**src/rtl/k_fft_pkg.sv**
```systemverilog
// k_fft_pkg: shared fixed-point types and rounding/range helpers for the FFT datapath.
package k_fft_pkg;
    localparam int CW = 16;

    typedef struct packed {
        logic signed [CW-1:0] re;
        logic signed [CW-1:0] im;
    } complex_t;

    typedef logic [1:0] scale_t;

    function automatic logic signed [63:0] round_shr(input logic signed [63:0] x, input int sh);
        if (sh <= 0) return x;
        return (x + (64'sd1 <<< (sh - 1))) >>> sh;
    endfunction

    function automatic logic fits(input logic signed [63:0] x, input int w);
        return (x <= (64'sd1 <<< (w - 1)) - 64'sd1) && (x >= -(64'sd1 <<< (w - 1)));
    endfunction

    // Out-of-range values pass through unchanged when not saturating; the caller keeps the LSBs.
    function automatic logic signed [63:0] clip(input logic signed [63:0] x, input int w, input logic sat);
        if (!sat || fits(x, w)) return x;
        return (x < 64'sd0) ? -(64'sd1 <<< (w - 1)) : (64'sd1 <<< (w - 1)) - 64'sd1;
    endfunction
endpackage

```
**src/rtl/k_pipecmult.sv**
```systemverilog
// k_pipecmult: two-stage pipelined complex multiplier B*twiddle with rounding back to W+2 bits.
// A sideband word travels alongside each sample so callers can carry their own context.
module k_pipecmult
    import k_fft_pkg::*;
#(
    parameter int W  = 16,
    parameter int TW = 16,
    parameter int SW = 1
) (
    input  logic              clk,
    input  logic              rst,
    input  logic              i_en,
    input  logic              i_valid,
    input  logic [2*W-1:0]    i_b,
    input  logic [2*TW-1:0]   i_tw,
    input  logic [SW-1:0]     i_side,
    output logic              o_valid,
    output logic [2*W+3:0]    o_m,
    output logic [SW-1:0]     o_side
);
    logic signed [W-1:0]    w_br, w_bi;
    logic signed [TW-1:0]   w_wr, w_wi;
    logic signed [W+TW-1:0] r_rr, r_ii, r_ri, r_ir;
    logic signed [W+TW:0]   w_mre, w_mim;
    logic signed [W+1:0]    r_mre, r_mim;
    logic                   r_v1, r_v2;
    logic [SW-1:0]          r_s1, r_s2;

    assign w_br  = i_b[2*W-1:W];
    assign w_bi  = i_b[W-1:0];
    assign w_wr  = i_tw[2*TW-1:TW];
    assign w_wi  = i_tw[TW-1:0];
    assign w_mre = (W+TW+1)'(r_rr) - (W+TW+1)'(r_ii);
    assign w_mim = (W+TW+1)'(r_ri) + (W+TW+1)'(r_ir);

    always_ff @(posedge clk) begin
        if (rst) begin
            r_v1 <= 1'b0;
            r_v2 <= 1'b0;
        end else if (i_en) begin
            r_v1  <= i_valid;
            r_v2  <= r_v1;
            r_s1  <= i_side;
            r_s2  <= r_s1;
            r_rr  <= (W+TW)'(w_br) * (W+TW)'(w_wr);
            r_ii  <= (W+TW)'(w_bi) * (W+TW)'(w_wi);
            r_ri  <= (W+TW)'(w_br) * (W+TW)'(w_wi);
            r_ir  <= (W+TW)'(w_bi) * (W+TW)'(w_wr);
            r_mre <= (W+2)'(round_shr(64'(w_mre), TW - 1));
            r_mim <= (W+2)'(round_shr(64'(w_mim), TW - 1));
        end
    end

    assign o_valid = r_v2;
    assign o_m     = {r_mre, r_mim};
    assign o_side  = r_s2;
endmodule

```
**src/rtl/k_pipebutterfly.sv**
```systemverilog
// k_pipebutterfly: 3-stage radix-2 DIT butterfly with per-sample scaling and overflow flags.
// Define K_BUTTERFLY_SAT_EN to saturate out-of-range results instead of wrapping.
module k_pipebutterfly
    import k_fft_pkg::*;
#(
    parameter int W  = 16,
    parameter int TW = 16
) (
    input  logic            clk,
    input  logic            rst,
    input  logic            in_valid,
    output logic            in_ready,
    input  logic [2*W-1:0]  in0,
    input  logic [2*W-1:0]  in1,
    input  logic [2*TW-1:0] twiddle,
    input  scale_t          scaling,
    output logic            out_valid,
    input  logic            out_ready,
    output logic [2*W-1:0]  out0,
    output logic [2*W-1:0]  out1,
    output logic            ovf,
    output logic            ovf_sticky,
    input  logic            clr
);
`ifdef K_BUTTERFLY_SAT_EN
    localparam logic SAT = 1'b1;
`else
    localparam logic SAT = 1'b0;
`endif

    logic                   w_en, w_v2;
    logic [2*W+3:0]         w_m;
    logic [2*W+1:0]         w_side;
    logic signed [W-1:0]    w_are, w_aim;
    logic signed [W+1:0]    w_mre, w_mim;
    scale_t                 w_k;
    logic signed [63:0]     w_s [4];
    logic signed [63:0]     w_sc [4];
    logic [3:0]             w_ov;
    logic [3:0][W-1:0]      w_o;

    // Global stall: every stage holds while the output is blocked.
    assign in_ready = !(out_valid && !out_ready);
    assign w_en     = in_ready;

    k_pipecmult #(.W(W), .TW(TW), .SW(2*W+2)) u_cmult (
        .clk     (clk),
        .rst     (rst),
        .i_en    (w_en),
        .i_valid (in_valid),
        .i_b     (in1),
        .i_tw    (twiddle),
        .i_side  ({in0, scaling}),
        .o_valid (w_v2),
        .o_m     (w_m),
        .o_side  (w_side)
    );

    assign w_are = w_side[2*W+1:W+2];
    assign w_aim = w_side[W+1:2];
    assign w_k   = w_side[1:0];
    assign w_mre = w_m[2*W+3:W+2];
    assign w_mim = w_m[W+1:0];

    always_comb begin
        w_s[0] = 64'(w_are) + 64'(w_mre);
        w_s[1] = 64'(w_aim) + 64'(w_mim);
        w_s[2] = 64'(w_are) - 64'(w_mre);
        w_s[3] = 64'(w_aim) - 64'(w_mim);
        for (int j = 0; j < 4; j++) begin
            w_sc[j] = round_shr(w_s[j], int'(w_k));
            w_ov[j] = !fits(w_sc[j], W);
            w_o[j]  = W'(clip(w_sc[j], W, SAT));
        end
    end

    always_ff @(posedge clk) begin
        if (rst) begin
            out_valid <= 1'b0;
            out0      <= '0;
            out1      <= '0;
            ovf       <= 1'b0;
        end else if (w_en) begin
            out_valid <= w_v2;
            out0      <= {w_o[0], w_o[1]};
            out1      <= {w_o[2], w_o[3]};
            ovf       <= w_v2 && (|w_ov);
        end
    end

    // A coinciding overflow outranks clr.
    always_ff @(posedge clk) begin
        if (rst)
            ovf_sticky <= 1'b0;
        else if (out_valid && out_ready && ovf)
            ovf_sticky <= 1'b1;
        else if (clr)
            ovf_sticky <= 1'b0;
    end
endmodule

```
**config.mk**
```make
export PLATFORM = ihp-sg13g2
export DESIGN_NAME = k_pipebutterfly
export DESIGN_NICKNAME = d
export VERILOG_FILES = /design/src/rtl/k_fft_pkg.sv /design/src/rtl/k_pipecmult.sv /design/src/rtl/k_pipebutterfly.sv
export SDC_FILE = /design/constraint.sdc
export NUM_CORES = 2
export LEC_CHECK = 0
export BUFFER_PORTS_ARGS = -buffer_cell sg13g2_buf_1
export CAP_MARGIN = 20
export CORE_ASPECT_RATIO = 1.2
export CORE_UTILIZATION = 65
export DETAILED_ROUTE_END_ITERATION = 16
export PLACE_DENSITY_LB_ADDON = 0.12
export REMOVE_ABC_BUFFERS = 1
export SLEW_MARGIN = 15
export SYNTH_ARGS = -nofsm -noshare
export SYNTH_HDL_FRONTEND = slang
export SYNTH_HIERARCHICAL = 1
export SYNTH_SLANG_ARGS = --single-unit
```
**constraint.sdc**
```tcl
create_clock -name clk -period 6 [get_ports clk]
set_input_delay 0.9 -clock clk [delete_from_list [all_inputs] [get_ports clk]]
set_output_delay 0.9 -clock clk [all_outputs]
set_load 0.02 [all_outputs]
```
* Yosys cells after proc, flatten, opt, wreduce, memory -nomap -nowiden
Cells that the tools add are included.
Word-level totals: register bits 301, bits of input ports 103, output and inout port bits 68, logic and storage cells 76
Operators by class: $add $sub $neg 13, multiply operators 4, $lt $le $gt $ge 9, shifts and indexed selects 5, multiplexer cells 11, bitwise gates (word level) 2, reductions and logical operators 17
Operator list (count):
- $mux W64 | 8
- $add A19 B64 Y64 | 4
- $ge A64 B16 Y1 const B | 4
- $le A64 B16 Y1 const B | 4
- $sshr A64 B2 Y64 | 4
- $mul A16 B16 Y32 | 4
- $add A33 B16 Y33 const B | 2
- $sshl A2 B32 Y64 const A | 1
- $add A16 B18 Y19 | 2
- $sub A16 B18 Y19 | 2
- $add A32 B32 Y33 | 1
- $sub A32 B32 Y33 | 1
- $logic_and A1 B1 Y1 | 8
- $logic_not A1 Y1 | 6
- $reduce_or A4 Y1 | 1
- $mux W1 | 3
- $sub A2 B1 Y3 const B | 1
- $le A2 B1 Y1 const B | 1
- $not A1 Y1 | 2
- $reduce_and A2 Y1 | 1
- $reduce_bool A2 Y1 | 1

* Logic depth before layout (Yosys ltp)
depth in word-level cells 10, depth in mapped cells 45, mapped depth without buffers 32

* By module
The synthesis kept the hierarchy.
By module, submodules not included:
- k_pipecmult | times used 1, cells each 10349, area an instance 113964.0 um2, sequential area each 11463.4 um2
- k_pipebutterfly | times used 1, cells each 1840, area an instance 20800.8 um2, sequential area each 3282.2 um2

* Worst setup path after synthesis
No wires, ideal clock.
path kind input -> register, from in in1[1], to reg u_cmult.r_ii[31], library setup time 0.128 ns, arrival 4.975 ns, path slack 0.897 ns, cell stages on the path 37, cells stage by stage buf_8 nand2_1 xor2_1 xnor2_1 xor2_1 xnor2_1 buf_2 xnor2_1 xor2_1 xnor2_1 buf_2 a221oi_1 nor4_2 a221oi_1 buf_1 a21o_1 and2_1 buf_4 a221oi_1 o21ai_1 a21oi_2 o21ai_1 a21oi_1 a21oi_2 o21ai_1 a21oi_2 a21oi_2 o21ai_1 o21ai_1 o21ai_1 o21ai_1 a21oi_2 a221oi_1 nand2b_1 a22oi_1 xnor2_1 o21ai_1
Between the ends: cells in the longest elaborated chain, start to end 1
Ends and longest elaborated chain:
- from (decl) | line k_pipebutterfly.sv:14 | input logic [2*W-1:0] in1,
- $mul A16 B16 Y32 | line k_pipecmult.sv:46 | r_ii <= (W+TW)'(w_bi) * (W+TW)'(w_wi);
- to (signal assigned) | line k_pipecmult.sv:46
- to (decl) | line k_pipecmult.sv:23 | logic signed [W+TW-1:0] r_rr, r_ii, r_ri, r_ir;
Every way passes these cells. A chain may end at the register's enable or synchronous reset.

* Worst setup path in the final report
from in twiddle[23], to reg u_cmult.r_rr[31]
Between the ends: cells in the longest elaborated chain, start to end 1
Ends and longest elaborated chain:
- from (decl) | line k_pipebutterfly.sv:15 | input logic [2*TW-1:0] twiddle,
- $mul A16 B16 Y32 | line k_pipecmult.sv:45 | r_rr <= (W+TW)'(w_br) * (W+TW)'(w_wr);
- to (signal assigned) | line k_pipecmult.sv:45
- to (decl) | line k_pipecmult.sv:23
Every way passes these cells.

==> insert_results.sql <==
INSERT INTO impl_metrics (metric_group, metric, value, unit) VALUES
('synth', 'synthCells', '12189', ''),
('min_path', 'hold_path.startpoint', 'u_cmult/r_rr[0]$_DFFE_PP_', ''),
('setup_path', 'crit-reg2reg-capture', 'u_cmult/r_mim[16]$_DFFE_PP_', ''),
('placement', 'globalplace.congestion', '0.561', ''),
('synth', 'synthMostInstantiatedCell', 'sg13g2_nand2_1', ''),
('drt', 'maxUsedRoutingLayer', 'Metal5', ''),
('finish', 'post_route_cells_drive_above_1_share', '2.35', '%'),
('drt', 'detailedRoute.firstPassIterationCount', '5', ''),
('job', 'cap_viol_max_count', '0', ''),
('sta', 'final.setup.worst_slack', '0.224', 'ns'),
('clock_network', 'cts_hold_buf', '0', ''),
('setup_path', 'crit_arrival', '5.97', 'ns'),
('outcome', 'outcome', 'completed', ''),
('global_routing', 'grt_pass1_wl', '482', 'mm'),
('setup_path', 'reg2reg_slack', '1.31', 'ns'),
('floorplanning', 'initial_utilization', '65.6', '%'),
('synth', 'synth.cell_area', '135000', 'um^2'),
('sta', 'actual_transition_at_the_worst_max_transition_pin', '0.648', 'ns'),
('placement', 'dp_hpwl', '274', 'mm'),
('synth', 'synth.avg_cell_area', '11.1', 'um^2'),
('drt', 'metal2Wirelength', '160', 'mm'),
('setup_path', 'worst-r2r-cell-count', '30', ''),
('global_routing', 'grt.overflow.total', '0', ''),
('placement', 'place.port_buffers', '170', ''),
('synth', 'proportion_of_synthesized_area_in_mux_cells', '2.37', '%'),
('setup_path', 'worst_r2r_startpoint', 'u_cmult/r_ir[0]$_DFFE_PP_', ''),
('clock_network', 'tritoncts_clock_tree', 'built', ''),
('setup_path', 'crit_fanout', '8', ''),
('synth', 'postSynthRegisterBits', '301', ''),
('drt', 'number_of_remaining_drc_errors', '0', ''),
('synth', 'synth_compound_area_share', '19.2', '%'),
('drt', 'initial_drc_count', '6944', ''),
('floorplanning', 'coreArea', '206000', 'um^2'),
('drt', 'routed_via_density', '6.43', ''),
('sta', 'rsz0062_at_grt', 'true', ''),
('synth', 'yosys_warnings', '4', ''),
('synth', 'yosys.area_share.xor_xnor', '26.0', '%'),
('drt', 'drt-total-wl', '318', 'mm'),
('setup_path', 'cp-end-kind', 'flop', ''),
('drt', 'wl_per_cell', '25.6', 'um'),
('synth', 'yosys_most_used_dff', 'sg13g2_dfrbpq_1', ''),
('finish', 'final.fill_count', '11615', ''),
('sta', 'fanout_violations', '0', ''),
('floorplanning', 'floorplan.die_area', '241000', 'um^2'),
('drt', 'route.metal3.wl', '116', 'mm'),
('sta', 'layout_worst_path_cycle_share', '96.3', '%'),
('global_routing', 'antenna_found_initial', '5', ''),
('setup_path', 'cp-start-kind', 'input port', ''),
('sta', 'clock.fmax', '0.173', 'GHz'),
('setup_path', 'worst_ep_required_time', '6.20', 'ns'),
('clock_network', 'cts_buffers', '47', ''),
('synth', 'synth_largest_area_cell', 'sg13g2_xnor2_1', ''),
('global_routing', 'gr-usage-all-layers', '16.5', '%'),
('sta', 'setup_violations', '0', ''),
('sta', 'report.final.slew_viol_count', '0', ''),
('synth', 'post_synth_and_or_nand_nor_area_fraction', '30.1', '%'),
('floorplanning', 'n_tap_cell', '0', ''),
('clock_network', 'clock_tree.buffer_depth', '3', ''),
('min_path', 'hold_path_depth', '2', ''),
('clock_network', 'cts.htree.levels', '3', ''),
('global_routing', 'first_global_vias', '71133', ''),
('clock_network', 'clock_network_latency_to_the_later_pin_of_the_worst_skew_pair', '0.30', 'ns'),
('drt', 'metal4_length', '42.1', 'mm'),
('finish', 'areaGrowthSynthToFinish', '0.928', '%'),
('global_routing', 'pin_count_of_the_biggest_net_entering_global_routing', '9', ''),
('setup_path', 'cp_common_cell', 'sg13g2_o21ai_1', ''),
('sta', 'timing.max_slew.rel_slack', '74.2', '%'),
('floorplanning', 'row_count', '131', ''),
('setup_path', 'crit_path_max_incr_delay', '0.32', 'ns'),
('setup_path', 'worst_path_max_delay_cell', 'sg13g2_buf_1', ''),
('floorplanning', 'dieWidth', '451', 'um');
-- through the flow --
stage	hold slack, ns	instances	cell area, um^2	TNS (ns)	utilization [%]
after floorplan	0.260	11076	123000	-397.59	-
after global placement	0.274	12379	134000	-0.0419	65.0
after detailed placement	0.276	12379	134000	-0.319	65.0
after CTS	0.284	12429	136000	0	66.0
after global routing	0.297	12455	136000	-0.0405	66.2
final	0.285	12455	136000	0	66.2
-- area by class of cell --
class / count / area (um^2) / share of cell area [%]
Antenna cell: 3 / 16.3 / 0.0120
Clock buffer: 50 / 2250 / 1.65
Inverter: 312 / 1720 / 1.26
Multi-Input combinational cell: 10162 / 105000 / 76.9
Sequential cell: 301 / 14700 / 10.8
Tie cell: 301 / 2180 / 1.61
Timing Repair Buffer: 1326 / 10500 / 7.70
-- worst max-delay path, delay by kind of cell --
| kind | cells | cell delay (ns) |
|---|---|---|
| AOI/OAI and AO/OA | 15 | 1.88 |
| xor gates and xnor gates | 6 | 0.99 |
| buffers and inverters | 7 | 1.16 |
| and+or+nand+nor | 9 | 1.01 |
-- cells by family after synthesis --
logic type | count (synthesis)
and+or+nand+nor | 4955
AOI/OAI and AO/OA | 2622
xor gates and xnor gates | 2410
buffers and inverters | 1724
DFF | 301
muxes | 175
other | 2
-- routing by layer --
layer   global-route usage [%]  up-vias
Metal2                    43.1    35723
Metal4                    3.39       40
Metal1                       -    39783
Metal3                    21.6     4525
Metal5                       0        -
-- flip-flops by register name, indices dropped and copies added (netlist names), 18 cells and up --
| register | flops |
|---|---|
| out0 | 32 |
| u_cmult/r_rr | 32 |
| u_cmult/r_mim | 18 |
| u_cmult/r_ii | 32 |
| out1 | 32 |
| u_cmult/r_mre | 18 |
| u_cmult/r_ri | 32 |
| u_cmult/o_side | 34 |
| u_cmult/r_s1 | 34 |
| u_cmult/r_ir | 32 |
-- worst max path at each step --
stage | end | startpoint | depth (start not counted)
after floorplan | u_cmult/r_mre[17]$_DFFE_PP_ | out_ready | 5
after global placement | u_cmult/r_ii[31]$_DFFE_PP_ | twiddle[6] | 34
after detailed placement | u_cmult/r_ir[30]$_DFFE_PP_ | in1[6] | 37
after CTS | u_cmult/r_ir[30]$_DFFE_PP_ | in1[6] | 37
after global routing | u_cmult/r_ri[30]$_DFFE_PP_ | twiddle[6] | 36
final | u_cmult/r_rr[31]$_DFFE_PP_ | twiddle[23] | 37
-- cell usage in the layout, fill, tap and decap left out, types with 27 or more instances in the layout --
cell type and count:
sg13g2_nand2_1 2059, sg13g2_xnor2_1 1852, sg13g2_o21ai_1 1324, sg13g2_buf_1 1173
sg13g2_nor2_1 964, sg13g2_a21oi_1 717, sg13g2_xor2_1 558, sg13g2_and2_1 409
sg13g2_or2_1 307, sg13g2_inv_1 306, sg13g2_dfrbpq_1 301, sg13g2_tiehi 301
sg13g2_nand2b_1 289, sg13g2_nor2b_1 223, sg13g2_a21o_1 214, sg13g2_nand3_1 191
sg13g2_a22oi_1 187, sg13g2_mux2_1 174, sg13g2_nor3_1 159, sg13g2_a221oi_1 152
sg13g2_nand4_1 121, sg13g2_buf_2 96, sg13g2_and3_1 49, sg13g2_buf_16 49
sg13g2_nand3b_1 40, sg13g2_or3_1 33, sg13g2_buf_8 30, sg13g2_buf_4 28
sg13g2_a21oi_2 27
-- timing repair --
action	CTS	global route
resized for setup	0	12
endpoints found under the setup margin	0	13
setup buffers	0	23
Power is not shown: default switching activity piles up to over one toggle a cycle in this logic, so the estimate is an artifact.
